**src/rtl/dtw_result_pkg.sv**
```systemverilog
// Shared types and constants for the DTW result collector.
package dtw_result_pkg;

    typedef enum logic [1:0] {
        IDLE   = 2'd0,
        GATHER = 2'd1,
        SEND   = 2'd2
    } state_t;

    localparam int unsigned RECORD_WORDS = 3;

    localparam int unsigned W_QID    = 0;
    localparam int unsigned W_POS    = 1;
    localparam int unsigned W_MINVAL = 2;

endpackage

```
**src/rtl/dtw_rr_arbiter.sv**
```systemverilog
// Combinational round-robin arbiter: first requester at or after rr_ptr wins.
module dtw_rr_arbiter #(
    parameter int unsigned NUM_CORES = 4,
    parameter int unsigned SEL_WIDTH = 4
) (
    input  logic [NUM_CORES-1:0] req,
    input  logic [SEL_WIDTH-1:0] rr_ptr,
    output logic [SEL_WIDTH-1:0] grant,
    output logic                 any_req
);

    logic [2*NUM_CORES-1:0] req_dbl;
    logic [NUM_CORES-1:0]   req_rot;

    // Rotate requests so bit 0 is rr_ptr, then take the lowest set bit.
    always_comb begin
        int unsigned idx;
        idx     = 0;
        req_dbl = {req, req};
        req_rot = NUM_CORES'(req_dbl >> rr_ptr);
        grant   = '0;
        any_req = 1'b0;
        for (int unsigned i = 0; i < NUM_CORES; i++) begin
            if (!any_req && req_rot[i]) begin
                any_req = 1'b1;
                idx     = 32'(rr_ptr) + i;
                if (idx >= NUM_CORES) begin
                    idx = idx - NUM_CORES;
                end
                grant = SEL_WIDTH'(idx);
            end
        end
    end

endmodule

```
**src/rtl/dtw_result_collector.sv**
```systemverilog
// Drains per-core 3-word result FIFOs round-robin onto one AXI-Stream master.
// Optional score filter enabled by defining DTW_RESULT_FILTER_EN.
module dtw_result_collector
    import dtw_result_pkg::*;
#(
    parameter int unsigned NUM_CORES  = 4,
    parameter int unsigned AXIS_WIDTH = 32,
    parameter int unsigned WIDTH      = 16,
    parameter int unsigned SEL_WIDTH  = 4
) (
    input  logic                            clk,
    input  logic                            rst_n,
    input  logic [NUM_CORES-1:0]            res_fifo_empty,
    output logic [NUM_CORES-1:0]            res_fifo_rden,
    input  logic [NUM_CORES*AXIS_WIDTH-1:0] res_fifo_data,
    input  logic [WIDTH-1:0]                score_threshold,
    output logic [AXIS_WIDTH-1:0]           m_axis_tdata,
    output logic                            m_axis_tvalid,
    input  logic                            m_axis_tready,
    output logic                            m_axis_tlast,
    output logic [1:0]                      dbg_state,
    output logic [SEL_WIDTH-1:0]            dbg_sel,
    output logic [31:0]                     dbg_nrecords,
    output logic [31:0]                     dbg_ndropped
);

    state_t                 state, state_nxt;
    logic [SEL_WIDTH-1:0]   rr_ptr, sel, grant, ptr_after_sel;
    logic                   any_req;
    logic [1:0]             widx, ridx;
    logic [AXIS_WIDTH-1:0]  rec_buf [RECORD_WORDS];
    logic [NUM_CORES-1:0]   sel_onehot;
    logic [AXIS_WIDTH-1:0]  pop_data;
    logic                   pop, last_pop, drop, beat_done, rec_done;

    dtw_rr_arbiter #(
        .NUM_CORES (NUM_CORES),
        .SEL_WIDTH (SEL_WIDTH)
    ) u_arb (
        .req     (~res_fifo_empty),
        .rr_ptr  (rr_ptr),
        .grant   (grant),
        .any_req (any_req)
    );

    // Pop only the locked core, and only while it has data; mux its word.
    always_comb begin
        sel_onehot    = NUM_CORES'(1) << sel;
        res_fifo_rden = '0;
        pop_data      = '0;
        if (state == GATHER) begin
            res_fifo_rden = sel_onehot & ~res_fifo_empty;
        end
        for (int unsigned i = 0; i < NUM_CORES; i++) begin
            if (sel_onehot[i]) begin
                pop_data = res_fifo_data[i*AXIS_WIDTH +: AXIS_WIDTH];
            end
        end
    end

    assign pop           = |res_fifo_rden;
    assign last_pop      = pop && (widx == 2'(W_MINVAL));
    assign beat_done     = m_axis_tvalid && m_axis_tready;
    assign rec_done      = (state == SEND) && beat_done && (ridx == 2'(W_MINVAL));
    assign ptr_after_sel = (32'(sel) >= NUM_CORES - 1) ? '0 : sel + SEL_WIDTH'(1);
    assign dbg_state     = 2'(state);
    assign dbg_sel       = sel;

`ifdef DTW_RESULT_FILTER_EN
    assign drop = pop_data[WIDTH-1:0] > score_threshold;
`else
    logic unused_threshold;
    assign unused_threshold = ^score_threshold;
    assign drop = 1'b0;
`endif

    // State register.
    always_ff @(posedge clk or negedge rst_n) begin
        if (!rst_n) begin
            state <= IDLE;
        end else begin
            state <= state_nxt;
        end
    end

    // Next-state logic.
    always_comb begin
        state_nxt = state;
        unique case (state)
            IDLE:    if (any_req)  state_nxt = GATHER;
            GATHER:  if (last_pop) state_nxt = drop ? IDLE : SEND;
            SEND:    if (rec_done) state_nxt = IDLE;
            default: state_nxt = IDLE;
        endcase
    end

    // Grant, record capture, beat sequencing and counters.
    always_ff @(posedge clk or negedge rst_n) begin
        if (!rst_n) begin
            rr_ptr        <= '0;
            sel           <= '0;
            widx          <= '0;
            ridx          <= '0;
            m_axis_tvalid <= 1'b0;
            m_axis_tlast  <= 1'b0;
            m_axis_tdata  <= '0;
            dbg_nrecords  <= '0;
            dbg_ndropped  <= '0;
            for (int unsigned i = 0; i < RECORD_WORDS; i++) begin
                rec_buf[i] <= '0;
            end
        end else begin
            unique case (state)
                IDLE: begin
                    if (any_req) begin
                        sel  <= grant;
                        widx <= '0;
                    end
                end
                GATHER: begin
                    if (pop) begin
                        rec_buf[widx] <= pop_data;
                        widx          <= widx + 2'd1;
                    end
                    if (last_pop) begin
                        widx <= '0;
                        if (drop) begin
                            rr_ptr       <= ptr_after_sel;
                            dbg_ndropped <= dbg_ndropped + 32'd1;
                        end else begin
                            ridx          <= '0;
                            m_axis_tvalid <= 1'b1;
                            m_axis_tlast  <= 1'b0;
                            m_axis_tdata  <= rec_buf[W_QID];
                        end
                    end
                end
                SEND: begin
                    if (beat_done) begin
                        if (ridx == 2'(W_MINVAL)) begin
                            m_axis_tvalid <= 1'b0;
                            m_axis_tlast  <= 1'b0;
                            rr_ptr        <= ptr_after_sel;
                            dbg_nrecords  <= dbg_nrecords + 32'd1;
                        end else begin
                            ridx         <= ridx + 2'd1;
                            m_axis_tlast <= (ridx == 2'(W_POS));
                            m_axis_tdata <= (ridx == 2'(W_QID)) ? rec_buf[W_POS] : rec_buf[W_MINVAL];
                        end
                    end
                end
                default: ;
            endcase
        end
    end

endmodule

```
**config.mk**
```make
export PLATFORM = asap7
export DESIGN_NAME = dtw_result_collector
export DESIGN_NICKNAME = d
export VERILOG_FILES = /design/src/rtl/dtw_result_pkg.sv /design/src/rtl/dtw_rr_arbiter.sv /design/src/rtl/dtw_result_collector.sv
export SDC_FILE = /design/constraint.sdc
export NUM_CORES = 1
export LEC_CHECK = 0
export BUFFER_PORTS_ARGS = -buffer_cell BUFx2_ASAP7_75t_R
export CORE_MARGIN = 1
export CORE_UTILIZATION = 45
export CORNER = BC
export DETAILED_ROUTE_END_ITERATION = 12
export PLACE_DENSITY = 0.68
export SLEW_MARGIN = 20
export SYNTH_ARGS = -nofsm -noshare
export SYNTH_HDL_FRONTEND = slang
export SYNTH_SLANG_ARGS = --single-unit
```
**constraint.sdc**
```tcl
# times in ps, capacitances in fF
create_clock -name clk -period 230 [get_ports clk]
set_input_delay 11.5 -clock clk [delete_from_list [all_inputs] [get_ports clk]]
set_output_delay 11.5 -clock clk [all_outputs]
set_load 0.5 [all_outputs]
```
# --- Word level (Yosys, flattened, before mapping) ---
# Index checks and enable logic that the tools add are counted.
# W data, S select, Z words.
totals:
  inputBits: 151
  out_inout_bits: 108
  elab_cells: 117
  regBits: 176
classes:
  addsub: 11
  bitwise_logic: 3
  shift: 2
  n_mux: 46
  n_reduce_logical: 24
  order_cmp: 7
  n_eq_ne: 12
op_table:
  columns: ["op", "n"]
  rows:
  - ["$mux W32", 9]
  - ["$bwmux W96", 1]
  - ["$demux W32 S2", 1]
  - ["$pmux W32 S2", 1]
  - ["$mux W4", 10]
  - ["$add A32 B1 Y32 const B", 1]
  - ["$mux W2", 9]
  - ["$sub A4 B3 Y4 const B", 4]
  - ["$ge A5 B3 Y1 const B", 3]
  - ["$reduce_and A3 Y1", 4]
  - ["$add A4 B2 Y5 const B", 2]
  - ["$mux W1", 10]
  - ["$ne A2 B2 Y1 const B", 5]
  - ["$logic_and A1 B1 Y1", 8]
  - ["$pmux W2 S2", 2]
  - ["$reduce_and A4 Y1", 2]
  - ["$shr A8 B4 Y4", 1]
  - ["$eq A2 B2 Y1 const B", 3]
  - ["$pmux W2 S3", 1]
  - ["$add A4 B1 Y5 const B", 1]
  - ["$add A2 B1 Y2 const B", 2]
  - ["$add A4 B1 Y4 const B", 1]
  - ["$and A4 B4 Y4", 1]
  - ["$eq A2 B1 Y1 const B", 2]
  - ["other kinds (15)", 21]

# --- Depth between registers and ports, before layout ---
# Gate-level depths: netlist (run 1).
logic_depth:
  ltp_word: 14
  ltp_mapped: 9
  mapped_depth_nobuf: 5

# --- By module ---
# From an unflattened synthesis (run 1), not the netlist that was laid out.
hier_totals:
  hier_cells: 1094
  hier_area_um2: 148.279
modules_own_cells:
  columns: ["mod", "seq_area_each_um2", "area_each_um2", "cells_per_inst", "n_inst"]
  rows:
  - ["dtw_result_collector", 65.960, 143.234, 1040, 1]
  - ["dtw_rr_arbiter", 0.000, 5.045, 54, 1]

# --- Worst setup path before layout (run 1) ---
# Ideal clock, no wire load.
synth_timing:
  path_kind: "reg2reg"
  start: "reg dbg_nrecords[4]"
  end: "reg dbg_nrecords[19]"
  setup_ps: 14.7
  path_stages_with_launch: 7
  required_time_ps: 215.3
  t_arrival_ps: 201.6
  slack_ps: 13.7
  path_buffers: 1
  synth_period_minus_slack_ps: 216.3
  cell_sequence: "DFFASRHQNx1 OR4x1 OR4x1 OR3x1 BUFx3 OR4x1 XNOR2x2"
synth_via:
  elab_chain_cells: 1
synth_lines:
  columns: ["element", "line_no", "text"]
  rows:
  - ["start: declaration", "dtw_result_collector.sv:23", "output logic [31:0] dbg_nrecords,"]
  - ["start signal: assignment", "dtw_result_collector.sv:144", "dbg_nrecords <= dbg_nrecords + 32'd1;"]
  - ["$add A32 B1 Y32", "dtw_result_collector.sv:144", null]
# Every way passes these cells.
# A chain may end at the register's enable or synchronous reset.

# --- Worst setup path after layout (run 1) ---
layout_timing:
  start: "reg sel[1], in the netlist dbg_sel[1]"
  end: "reg rec_buf[14] (netlist bit)"
layout_via:
  elab_chain_cells: 6
  word_cells_on_any_way: 10
  cone_classes: "1 x shift; 6 x mux; 1 x bitwise; 2 x reduce/logical"
layout_lines:
  columns: ["element", "line_no", "text"]
  rows:
  - ["start: declaration", "dtw_result_collector.sv:28", "logic [SEL_WIDTH-1:0] rr_ptr, sel, grant, ptr_after_sel;"]
  - ["start signal: assignment", "dtw_result_collector.sv:116", "sel <= grant;"]
  - ["$shl A1 B4 Y4 (*)", "dtw_result_collector.sv:48", "sel_onehot = NUM_CORES'(1) << sel;"]
  - ["$mux W32 (4 in a row)", "dtw_result_collector.sv:55", "if (sel_onehot[i]) begin"]
  - ["$bwmux W96", "dtw_result_collector.sv:122", "rec_buf[widx] <= pop_data;"]
  - ["end signal: indexed assignment", "dtw_result_collector.sv:122", null]
  - ["end: declaration", "dtw_result_collector.sv:31", "logic [AXIS_WIDTH-1:0] rec_buf [RECORD_WORDS];"]
# Mark *: on every way between the ends. The rest lies on a longest branch, timed or not.

==> implementation parameters, run 1 <==
Parameter                              Value

Finish
  Fill cell total of the finished layout ... 1,764
  Layout net count ... 1,694
  Share of post-route cells with drive strength above 1 ... 33.7%
  Most frequent cells in the layout ... BUFx2_ASAP7_75t_R (255), INVx1_ASAP7_75t_R (174), DFFASRHQNx1_ASAP7_75t_R (172), TIEHIx1_ASAP7_75t_R (172), AND3x1_ASAP7_75t_R (102)
  Area of combinational cells with multiple inputs ... 69.0 sq um
  Sequential standard cell area ... 65.2 sq um
  Ant diodes ... 0
  Non-filler instance count after layout ... 1,689
  Most frequent standard cell in the layout excluding fill and tap cells ... BUFx2_ASAP7_75t_R
  Area added between synthesis and finish ... 22.1%

CTS
  Total number of clock tree sinks ... 172
  Maximum buffer depth of the clock tree ... 2
  H-Tree Depth ... 4
  CTS Buf Count ... 17
  TritonCTS clock tree ... done
  Root cell of the clock tree ... BUFx4_ASAP7_75t_R
  Clock insertion delay at the later pin of the skew report ... 64 ps
  Clk pin slew, worst setup/hold paths ... 13 ps

STA
  Setup repair after global routing missed its margin ... false
  Hold Fails Final Rpt ... 0
  Crit path setup slack, layout ... 1.91 ps
  Transition at the pin with the smallest max-transition slack ... 117 ps
  # setup viols final ... 0
  Crit path time final ... 228 ps
  Relative slew slack ... 63.5%
  Fin crit share ... 99.2%
  Maximum clock rate ... 4.38 GHz
  Maximum clock skew at final layout ... 4.91 ps
  Worst-case hold slack ... 2.24 ps
  Post-route setup TNS ... 0 ps
  Max-slew violation count ... 0

Job
  Max-cap viol count ... 0

Worst setup path
  Setup crit start kind ... flop
  Largest fanout on the critical path ... 69
  Category of the worst setup path capture point ... flop
  CP Class ... reg2reg
  Data required time of the worst path ... 277 ps
  Arrival time worst endpoint ... 275 ps

Route
  TritonRoute pass-1 iters ... 4
  Via total after detailed routing ... 11,467
  Antenna-violating nets left ... 0
  Drc violations ... 0
  M4 routed WL ... 454 microns
  Routed length on M2 ... 1.32 mm
  Via density ... 6.79
  Routed length on M3 ... 1.51 mm
  Post-DR wirelength/cell ... 1.99 microns
  First-iteration detailed-routing DRC count ... 273
  Total Wirelength ... 3.36 mm

Worst hold path
  HP Class ... in2async

GRT
  Via count of the first global-routing pass ... 10,398
  Total congestion overflow after global routing ... 0
  Pin count of the biggest net entering global routing ... 70
  Total global-route track usage ... 9.89%
  Global-route wire length before repair ... 5.32 mm

Pwr
  Power per Cell Area ... 33,600 mW/mm^2
  Worst voltage drop across the vdd grid ... 10.4 mV
  Power consumption ... 6210 uW
  Standby leakage power ... 0.0945 uW

Placed design
  Weighted congestion at the end of routability-driven global placement ... 0.575
  Half-perimeter wire length after placement ... 2.45 mm
  Post-Place Worst Slack ... 6.15 ps
  Input/output buffers ... 208
  Placed instance count ... 1,607

Logic synthesis
  Post-synthesis sequential element count ... 172
  Netlist area before placement ... 151 sq um
  Number of library cell types mapped by synthesis ... 33
  Avg Synthesized Cell Area ... 0.134 sq um
  Synth warn ... 1
  Synthesized instance count ... 1,127
  Sequential-to-total area share from yosys stat ... 43.1%

Die
  Die outline area ... 413 sq um
  Number of standard-cell rows in the floorplan ... 67
  Area of the core ... 330 sq um
  Die extent in y ... 20.3 microns
  I/O pin count ... 259
  Chip width ... 20.3 microns
  Initial Utilization ... 45.8%

Run status
  Result of the run ... finished, final reports clean
## worst max-delay path, stage by stage, from the launching register on
cell and delay [ps]:
DFFASRHQNx1_ASAP7_75t_R 44, BUFx3_ASAP7_75t_R 19, BUFx6f_ASAP7_75t_R 23, OR2x2_ASAP7_75t_R 32
OAI21x1_ASAP7_75t_R 8, AO21x1_ASAP7_75t_R 23, AND3x1_ASAP7_75t_R 18, AOI21x1_ASAP7_75t_R 9
## cell usage after synthesis
master	number	area (sq um)
AND3x1_ASAP7_75t_R	102	8.92
TIEHIx1_ASAP7_75t_R	1	0.0437
NOR2x1_ASAP7_75t_R	10	0.875
OA211x2_ASAP7_75t_R	65	7.58
AO221x1_ASAP7_75t_R	32	4.67
INVx1_ASAP7_75t_R	174	7.61
NOR3x1_ASAP7_75t_R	1	0.160
BUFx6f_ASAP7_75t_R	1	0.146
TIELOx1_ASAP7_75t_R	1	0.0437
BUFx4f_ASAP7_75t_R	1	0.117
OR3x1_ASAP7_75t_R	10	0.875
OR2x2_ASAP7_75t_R	36	3.15
OR5x1_ASAP7_75t_R	8	0.933
NAND2x1_ASAP7_75t_R	75	6.56
BUFx3_ASAP7_75t_R	16	1.40
BUFx2_ASAP7_75t_R	104	7.58
OR4x1_ASAP7_75t_R	21	2.14
AOI21x1_ASAP7_75t_R	97	11.3
OR3x2_ASAP7_75t_R	1	0.102
OR4x2_ASAP7_75t_R	3	0.350
AO32x1_ASAP7_75t_R	3	0.350
OA21x2_ASAP7_75t_R	37	3.78
XNOR2x1_ASAP7_75t_R	7	1.22
INVx2_ASAP7_75t_R	3	0.175
AND4x1_ASAP7_75t_R	1	0.102
AO21x1_ASAP7_75t_R	71	6.21
AOI22x1_ASAP7_75t_R	2	0.292
AND2x2_ASAP7_75t_R	7	0.612
DFFASRHQNx1_ASAP7_75t_R	172	65.2
XNOR2x2_ASAP7_75t_R	22	3.53
OAI21x1_ASAP7_75t_R	41	4.78
AO33x2_ASAP7_75t_R	1	0.146
XOR2x2_ASAP7_75t_R	1	0.160
## through the flow
stage / instance area, sq um / utilization, %
after CTS: 184 / 55.8
after detailed placement: 176 / 53.2
after global placement: 176 / 53.2
after global routing: 185 / 55.9
after floorplan: 160 / -
final: 185 / 55.9
## worst paths after layout
check / slack (ps) / startpoint / end / cells after the start
worst max-delay path: 2 / dbg_sel[1] / rec_buf[14] / 7
worst min-delay path: 2 / rst_n / m_axis_tdata[7] / 5
worst max register to register: 2 / dbg_sel[1] / rec_buf[14] / 7
worst min register to register: 39 / m_axis_tlast / m_axis_tlast / 1
max in group asynchronous: 189 / rst_n / dbg_nrecords[2] / 5
min in group clk: 4 / res_fifo_empty[0] / dbg_sel[0] / 6
## report_power, final
part | switching, uW | internal (uW) | leakage, uW
clock | 429 | 512 | 0.00438
sequential | 317 | 1750 | 0.0211
combinational | 1760 | 1440 | 0.0690
total | 2510 | 3700 | 0.0945
## sequential cells by signal, summed over array words and instances, names as in the netlist
register and cells:
rec_buf 96, dbg_nrecords 32, m_axis_tdata 32, dbg_sel 2
dbg_state 2, ridx 2, rr_ptr 2, widx 2
m_axis_tlast 1, m_axis_tvalid 1
## area by class of cell
type | count | share of cell area, %
Clock inverter | 9 | 0.411
Sequential cell | 172 | 35.3
Tap cell | 134 | 2.12
Tie cell | 206 | 4.88
Timing Repair Buffer | 314 | 13.4
Multi-Input combinational cell | 655 | 37.4
Inverter | 177 | 4.22
Clock buffer | 22 | 2.22
## cells by family after synthesis
family / after synthesis / synth area share, %
AO/OA/AOI/OAI: 349 / 25.9
buffers and inverters: 299 / 11.3
AND/OR/NAND/NOR: 275 / 16.4
flip-flops: 172 / 43.1
XOR/XNOR: 30 / 3.25
other: 2 / 0.0579
## metal layers
metal / vias up / global-route usage, % / share of wire [%]
M1: 4386 / - / -
M2: 6145 / 24.4 / 39
M3: 850 / 18.3 / 45
M4: 84 / 4.03 / 13
M5: 2 / 1.98 / 2.3
M6: 0 / 0 / 0
M7: - / 0 / 0
## timing repair
item,4_1_cts,5_1_grt
setup buffers,1,3
endpoints found under the setup margin,1,42
hold buffers,46,0
gates resized for setup,1,4
hold endpoints to repair,158,0
gates cloned,0,1
pin swaps,0,1
No activity file was read; power rests on OpenSTA's default activity.
==> run 2: changes to the inputs <==
==> constraint.sdc (replaced) <==
# times in ps, capacitances in fF
create_clock -name clk -period 230 [get_ports clk]
set_input_delay 23 -clock clk [delete_from_list [all_inputs] [get_ports clk]]
set_output_delay 23 -clock clk [all_outputs]
set_load 0.5 [all_outputs]
==> run 2 against run 1 <==
Net effect:
- combinational power barely moved
- flip-flop and latch count did not move
- critical path depth did not move
- routed wire length fell by 1.1%
- cell count fell by 2.0%
- count of clock-buffer cells in the layout rose by 2
- register-to-register slack barely moved
- via count fell by 0.38%
- design area fell by 0.79%
- critical endpoint is now m_axis_tdata[4]
==> implementation parameters, run 2 (synthesis gave the netlist of run 1 again) <==
Parameter                              Value

Finish
  Register name with the most flops ... rec_buf
  Ant diodes ... 0 (unchanged)
  Most frequent standard cell in the layout excluding fill and tap cells ... BUFx2_ASAP7_75t_R
  Largest regs ... rec_buf (96), dbg_nrecords (32), m_axis_tdata (32)
  Max FFs per register ... 96 (unchanged)
  Share of post-route cells with drive strength above 1 ... 32.3% (-1.4 points)
  Sequential standard cell area ... 65.2 sq um (unchanged)
  Most frequent cells in the layout ... BUFx2_ASAP7_75t_R (217), INVx1_ASAP7_75t_R (174), DFFASRHQNx1_ASAP7_75t_R (172), TIEHIx1_ASAP7_75t_R (172), AND3x1_ASAP7_75t_R (102)
  Area added between synthesis and finish ... 21.2%
  Area of combinational cells with multiple inputs ... 69.1 sq um (about the same)
  Final core occ ... 55.5% (-0.44 points)
  Fill cell total of the finished layout ... 1,805 (+2.3%)
  Layout net count ... 1,661 (-1.9%)

Worst hold path
  HP Class ... in2reg
  Worst hold path depth ... 5

Worst setup path
  Beginning of the worst register-to-register path ... dbg_sel[1]
  Arrival time worst endpoint ... 275 ps (about the same)
  Critical Path Start ... dbg_sel[1]
  Setup crit start kind ... flop
  CP Class ... reg2reg
  Data required time of the worst path ... 277 ps (about the same)
  Series of cell instances along the critical path ... BUFx3 > NOR2x2 > AO21x1 > AO32x2 > AOI22x1 > BUFx10 > OA21x2
  Slowest cell on the critical path ... DFFASRHQNx1_ASAP7_75t_R
  Worst R2R End ... m_axis_tdata[4]
  Critical path destination ... m_axis_tdata[4]
  Largest fanout on the critical path ... 16 (-77%)
  Worst reg2reg path depth ... 7 (unchanged)
  Delay of the slowest critical-path stage ... 54 ps (+10 ps)
  Worst setup slack for register-to-register paths ... 2 ps (about the same)
  Category of the worst setup path capture point ... flop

STA
  Crit path setup slack, layout ... 1.54 ps (-0.373 ps)
  Crit path time final ... 228 ps (+0.373 ps)
  Setup repair after global routing missed its margin ... true
  Transition at the pin with the smallest max-transition slack ... 113 ps (-3.68 ps)
  Maximum clock skew at final layout ... 7.08 ps (+2.18 ps)
  Hold Fails Final Rpt ... 0 (unchanged)
  Worst-case hold slack ... 2.56 ps (+0.322 ps)
  Max-slew violation count ... 0 (unchanged)
  Fin crit share ... 99.3% (+0.16 points)
  Relative slew slack ... 64.7% (+1.2 points)
  Post-route setup TNS ... 0 ps (unchanged)
  # setup viols final ... 0 (unchanged)
  Maximum clock rate ... 4.38 GHz (-0.16%)

Route
  Total Wirelength ... 3.33 mm (-1.1%)
  TritonRoute pass-1 iters ... 6 (+2)
  Antenna-violating nets left ... 0 (unchanged)
  Via density ... 6.90 (+1.6%)
  First-iteration detailed-routing DRC count ... 281 (+2.9%)
  Drc violations ... 0 (unchanged)
  Via total after detailed routing ... 11,423 (-0.38%)
  Post-DR wirelength/cell ... 2.01 microns (+0.87%)

CTS
  Clk pin slew, worst setup/hold paths ... 16 ps (+3 ps)
  TritonCTS clock tree ... done
  Total number of clock tree sinks ... 172 (unchanged)
  Maximum buffer depth of the clock tree ... 2 (unchanged)
  Root cell of the clock tree ... BUFx4_ASAP7_75t_R
  CTS Buf Count ... 17 (unchanged)
  H-Tree Depth ... 4 (unchanged)
  Clock insertion delay at the later pin of the skew report ... 66 ps (+2 ps)

Run status
  Result of the run ... finished, final reports clean

Placed design
  Half-perimeter wire length after placement ... 2.42 mm (-1.0%)
  Input/output buffers ... 208 (unchanged)
  Post-Place Worst Slack ... 8.68 ps (+2.53 ps)
  Weighted congestion at the end of routability-driven global placement ... 0.566 (-1.5%)

Die
  Die extent in y ... 20.3 microns (unchanged)
  Number of standard-cell rows in the floorplan ... 67 (unchanged)
  Chip width ... 20.3 microns (unchanged)
  Area of the core ... 330 sq um (unchanged)
  Initial Utilization ... 45.8% (unchanged)
  I/O pin count ... 259 (unchanged)
  Die outline area ... 413 sq um (unchanged)

GRT
  Total congestion overflow after global routing ... 0 (unchanged)
  Global-route wire length before repair ... 5.24 mm (-1.4%)
  Total global-route track usage ... 9.76% (-0.13 points)
  Pin count of the biggest net entering global routing ... 61 (-13%)
  Via count of the first global-routing pass ... 10,294 (-1.0%)

Pwr
  Standby leakage power ... 0.0942 uW (-0.35%)
  Worst voltage drop across the vdd grid ... 9.48 mV (-8.5%)
  Power per Cell Area ... 34,400 mW/mm^2 (+2.3%)

Job
  Max-cap viol count ... 0 (unchanged)
run 2: changes by cell type in the layout (fill, tap and decap cells not counted), moves of 2 or more:
cell,previous run,this run
BUFx10_ASAP7_75t_R,16,19
BUFx12_ASAP7_75t_R,1,3
BUFx4f_ASAP7_75t_R,1,5
BUFx2_ASAP7_75t_R,255,217
INVx4_ASAP7_75t_R,3,0
BUFx6f_ASAP7_75t_R,17,12
run 2: metrics by stage:
stage          total power (uW)  std cells  cell area, sq um
2_1_floorplan              4690       1331               160
3_3_place_gp               5180       1608               176
3_5_place_dp               5220       1608               176
4_1_cts                    6280       1654               183
5_1_grt                    6530       1656               183
6_report                   6300       1656               183
run 2: where the power goes:
group,switching [uW],internal [uW],total (uW)
clock network,429,580,1010
logic,1760,1450,3210
registers,321,1750,2080
total,2510,3790,6300
run 2: how the worst min path moves through the flow:
stage	from	end	slack, ps
after global routing	res_fifo_data[21]	rec_buf[53]	2
after global placement	rst_n	rec_buf[44]	32
after CTS	res_fifo_data[3]	rec_buf[3]	2
final	res_fifo_data[1]	rec_buf[1]	3
after floorplan	rst_n	dbg_nrecords[0]	6
after detailed placement	rst_n	rec_buf[44]	32
run 2: cell type report:
class                      count  area share (%)
timing repair buffer         281            12.4
tie                          206            4.92
multi-input combinational    655            37.7
inverter                     177            4.25
tap                          134            2.13
clock inverter                 7           0.446
clock buffer                  24            2.55
sequential                   172            35.6
run 2: worst max-delay path: cells and delay by family, from the launching register on:
kind | cells | cell delay (ps)
buf+inv | 2 | 43
simple gates | 1 | 9
compound gates | 4 | 98
flops | 1 | 54
run 2: routing by layer:
metal  GRT usage [%]  vias up  wire (microns)
M1                 -     4318               -
M2              24.2     6224            1290
M3              18.0      785            1490
M4              4.04       94             470
M5              1.93        2              75
M6                 0        0               0
M7                 0        -               0
run 2: repair_timing:
action,CTS,global route
hold endpoints to repair,24,0
setup endpoints to repair,3,121
resized for setup,6,11
setup buffers,6,1
pin swaps,2,2
hold buffers,9,0
cloned,0,2
==> run 3: changes to the inputs <==
--- a/config.mk
+++ b/config.mk
@@ -5,6 +5,7 @@
 export SDC_FILE = /design/constraint.sdc
 export NUM_CORES = 1
 export LEC_CHECK = 0
+export ABC_AREA = 1
 export BUFFER_PORTS_ARGS = -buffer_cell BUFx2_ASAP7_75t_R
 export CORE_MARGIN = 1
 export CORE_UTILIZATION = 45
==> constraint.sdc (replaced) <==
# times in ps, capacitances in fF
create_clock -name clk -period 230 [get_ports clk]
set_input_delay 11.5 -clock clk [delete_from_list [all_inputs] [get_ports clk]]
set_output_delay 11.5 -clock clk [all_outputs]
set_load 0.5 [all_outputs]
==> run 3 against run 2 <==
Net effect:
- power rose by 0.35%
- worst setup slack gained 1.3 ps
- cell count up 10%
- clock skew is 2.5 ps lower
- non-clock buffer count up 255
- first-iteration DRC count is 7.1% lower
- register-to-register slack barely moved
- sequential power shrank 12%
- die area decreased by 2.1%
- global-route usage increased by 1.7 points
- core utilization up 6.9 points
- fmax rose by 0.57%
- critical endpoint is now rec_buf[56]
==> implementation parameters, run 3 <==
Parameter                              Value

Worst setup path
  Arrival time worst endpoint ... 274 ps (about the same)
  Category of the worst setup path capture point ... flop
  Worst reg2reg path depth ... 8 (+1)
  CP Class ... reg2reg
  Worst R2R End ... rec_buf[56]
  Data required time of the worst path ... 277 ps (about the same)
  Worst setup slack for register-to-register paths ... 3 ps (about the same)
  Setup crit start kind ... flop
  Slowest cell on the critical path ... DFFASRHQNx1_ASAP7_75t_R
  Worst path top cell family by delay ... buffers and inverters
  Most numerous cell on the critical path ... BUFx2_ASAP7_75t_R
  Beginning of the worst register-to-register path ... dbg_sel[0]
  Crit path buf inv count ... 4 (+2)
  Series of cell instances along the critical path ... BUFx3 > NOR2x2 > BUFx6f > AOI22x1 > AND2x2 > BUFx2 > BUFx2 > OAI21x1
  Delay of the slowest critical-path stage ... 50 ps (-4 ps)
  Largest fanout on the critical path ... 32 (+16)

GRT
  Via count of the first global-routing pass ... 11,656 (+13%)
  Total congestion overflow after global routing ... 0 (unchanged)
  Pin count of the biggest net entering global routing ... 50 (-18%)
  Global-route wire length before repair ... 5.95 mm (+14%)
  Total global-route track usage ... 11.5% (+1.7 points)

Placed design
  Half-perimeter wire length after placement ... 2.51 mm (+3.6%)
  Placed instance count ... 1,522 (-5.3%)
  Input/output buffers ... 208 (unchanged)
  Weighted congestion at the end of routability-driven global placement ... 0.537 (-5.2%)

Pwr
  Part of the total power dissipated in the clock network ... 15.4% (-0.6 points)
  Proportion of power drawn by flip-flops and latches ... 29.1% (-3.9 points)
  Power Internal ... 3680 uW (-2.8%)
  Switching Fraction ... 41.8% (+1.9 points)
  Logic pwr share ... 55.5% (+4.5 points)
  Power per Cell Area ... 31,500 mW/mm^2 (-8.3%)
  Net switching component of the power ... 2640 uW (+5.1%)
  Standby leakage power ... 0.0981 uW (+4.1%)
  Worst voltage drop across the vdd grid ... 10.4 mV (+9.5%)

Logic synthesis
  Post-synthesis sequential element count ... 172 (unchanged)
  Netlist area before placement ... 148 sq um (-2.3%)
  Sequential-to-total area share from yosys stat ... 44.2% (+1.0 points)
  Most frequent cells after synthesis ... DFFASRHQNx1_ASAP7_75t_R (172), OAI21x1_ASAP7_75t_R (138), AO21x1_ASAP7_75t_R (131), INVx1_ASAP7_75t_R (124), NOR2x1_ASAP7_75t_R (103)
  Number of library cell types mapped by synthesis ... 35 (+6.1%)
  Count leader, synth ... DFFASRHQNx1_ASAP7_75t_R
  Post-synthesis cell type with the largest combined area ... DFFASRHQNx1_ASAP7_75t_R
  Avg Synthesized Cell Area ... 0.144 sq um (+7.6%)
  Share of synthesized flip-flops with an asynchronous set or reset ... 100% (unchanged)
  Post-synth top area share ... 44.2% (+1.0 points)
  Main area contributors after synthesis ... DFFASRHQNx1_ASAP7_75t_R (44%), OAI21x1_ASAP7_75t_R (11%), AO21x1_ASAP7_75t_R (7.8%), NOR2x1_ASAP7_75t_R (6.1%), BUFx2_ASAP7_75t_R (3.8%)
  Most frequently used flop master after synthesis ... DFFASRHQNx1_ASAP7_75t_R
  Synth warn ... 1 (unchanged)
  Synthesized instance count ... 1,023 (-9.2%)

CTS
  CTS Buf Count ... 17 (unchanged)
  TritonCTS clock tree ... done
  Clock insertion delay at the later pin of the skew report ... 64 ps (-2 ps)
  Clk pin slew, worst setup/hold paths ... 15 ps (about the same)
  H-Tree Depth ... 4 (unchanged)
  Maximum buffer depth of the clock tree ... 2 (unchanged)
  Root cell of the clock tree ... BUFx4_ASAP7_75t_R
  Total number of clock tree sinks ... 172 (unchanged)

Route
  Total Wirelength ... 3.83 mm (+15%)
  Via density ... 6.72 (-2.6%)
  TritonRoute pass-1 iters ... 4 (-2)
  Via total after detailed routing ... 12,289 (+7.6%)
  Antenna-violating nets left ... 0 (unchanged)
  First-iteration detailed-routing DRC count ... 261 (-7.1%)
  Post-DR wirelength/cell ... 2.09 microns (+4.1%)
  Drc violations ... 0 (unchanged)

Die
  Die extent in y ... 20.1 microns (-1.1%)
  Initial Utilization ... 45.9% (+0.15 points)
  I/O pin count ... 259 (unchanged)
  Area of the core ... 321 sq um (-2.7%)
  Die outline area ... 404 sq um (-2.1%)
  Chip width ... 20.1 microns (-1.1%)
  Number of standard-cell rows in the floorplan ... 66 (-1.5%)

STA
  Setup repair after global routing missed its margin ... true
  Worst-case hold slack ... 1.31 ps (-1.25 ps)
  # setup viols final ... 0 (unchanged)
  Crit path time final ... 227 ps (-1.29 ps)
  Relative slew slack ... 67.2% (+2.5 points)
  Fin crit share ... 98.8% (-0.56 points)
  Post-route setup TNS ... 0 ps (unchanged)
  Transition at the pin with the smallest max-transition slack ... 105 ps (-8.12 ps)
  Maximum clock rate ... 4.40 GHz (+0.57%)
  Max-slew violation count ... 0 (unchanged)
  Maximum clock skew at final layout ... 4.61 ps (-2.47 ps)
  Hold Fails Final Rpt ... 0 (unchanged)

Job
  Max-cap viol count ... 0 (unchanged)

Finish
  Most frequent cells in the layout ... BUFx2_ASAP7_75t_R (472), DFFASRHQNx1_ASAP7_75t_R (172), TIEHIx1_ASAP7_75t_R (172)
  Max FFs per register ... 96 (unchanged)
  Layout net count ... 1,837 (+11%)
  Ant diodes ... 0 (unchanged)
  Most frequent standard cell in the layout excluding fill and tap cells ... BUFx2_ASAP7_75t_R
  Register name with the most flops ... rec_buf
  Fill cell total of the finished layout ... 1,652 (-8.5%)
  Largest regs ... rec_buf (96), dbg_nrecords (32), m_axis_tdata (32)
  Final core occ ... 62.4% (+6.9 points)
  Share of post-route cells with drive strength above 1 ... 40.1% (+7.7 points)
  Non-filler instance count after layout ... 1,829 (+10%)
  Area added between synthesis and finish ... 35.8%

Worst hold path
  Hold wc startpoint ... m_axis_tready
  Worst hold path depth ... 6 (+1)
  Endpoint with the worst hold slack ... m_axis_tlast
  HP Class ... in2reg

Run status
  Result of the run ... finished, final reports clean
==> run 3: cell count changes after synthesis, sizes merged, moves of 28 or more <==
cell,before,now
NOR2,10,108
OAI21,41,138
AOI21,97,9
AND3,102,21
OA211,65,0
AO21,71,131
INV,177,130
OR2,36,1
NAND2,75,41
OA22,0,32
AO221,32,1
OA21,37,6
XNOR2,29,1
==> run 3: area by class of cell <==
| class | instances | area [sq um] | share of cell area [%] |
|---|---|---|---|
| inverter | 130 | 5.85 | 2.92 |
| timing repair buffer | 536 | 41.6 | 20.7 |
| clock inverter | 10 | 1.17 | 0.582 |
| tap | 132 | 3.85 | 1.92 |
| tie | 206 | 9.01 | 4.50 |
| sequential | 172 | 65.2 | 32.5 |
| multi-input combinational | 623 | 69.8 | 34.8 |
| clock buffer | 20 | 4.01 | 2.00 |
==> run 3: repair_timing <==
action	in CTS	in global routing
pin swaps	0	8
gates resized for setup	0	12
endpoints found under the hold margin	146	3
endpoints found under the setup margin	15	63
hold buffers	263	2
setup buffers	2	10
==> run 3: layer usage <==
layer	wire (microns)	global-route usage, %	vias up
M7	0	0	-
M6	0	0	0
M5	156	3.10	0
M4	422	2.89	168
M3	2000	25.1	941
M2	1250	24.5	6664
M1	-	-	4516
==> run 3: power groups by stage <==
stage | sequential (uW) | clock (uW) | combinational [uW]
2_1_floorplan | 1850 | 0 | 2490
3_3_place_gp | 1860 | 0 | 3050
3_5_place_dp | 1870 | 0 | 3070
4_1_cts | 1840 | 984 | 3410
5_1_grt | 1860 | 1010 | 3660
6_report | 1840 | 976 | 3510
==> run 3: worst max-delay path by stage <==
stage                                 end  cells after the start  slack (ps)       start
after CTS                      rec_buf[7]                      8         0.8  dbg_sel[1]
after global placement    m_axis_tdata[7]                     10           3  dbg_sel[0]
after detailed placement  m_axis_tdata[6]                     10           1  dbg_sel[0]
final                         rec_buf[56]                      8           3  dbg_sel[0]
after floorplan                   ridx[0]                     10           1  dbg_sel[0]
after global routing      m_axis_tdata[7]                     11          -2  dbg_sel[0]
==> run 3: worst min-delay path: cells and delay by family <==
kind | cells | cell delay (ps)
AND/OR/NAND/NOR | 3 | 27
buffers and inverters | 2 | 24
AO/OA/AOI/OAI | 1 | 14
==> run 3: kinds of logic after synthesis <==
kind of cell	count (synthesis)	share of synthesized area [%]
other	2	0.0593
and+or+nand+nor	214	13.8
xor gates and xnor gates	28	3.04
buffers and inverters	226	9.01
AOI/OAI and AO/OA	381	29.9
DFF	172	44.2
==> run 3: stage by stage <==
step | cell area [sq um] | setup slack, ps | total power (uW)
floorplan | 157 | 1.23 | 4350
global placement | 174 | 3.20 | 4910
detailed placement | 174 | 1.34 | 4940
CTS | 198 | 0.788 | 6230
global route | 200 | -2.01 | 6530
finish | 200 | 2.82 | 6320
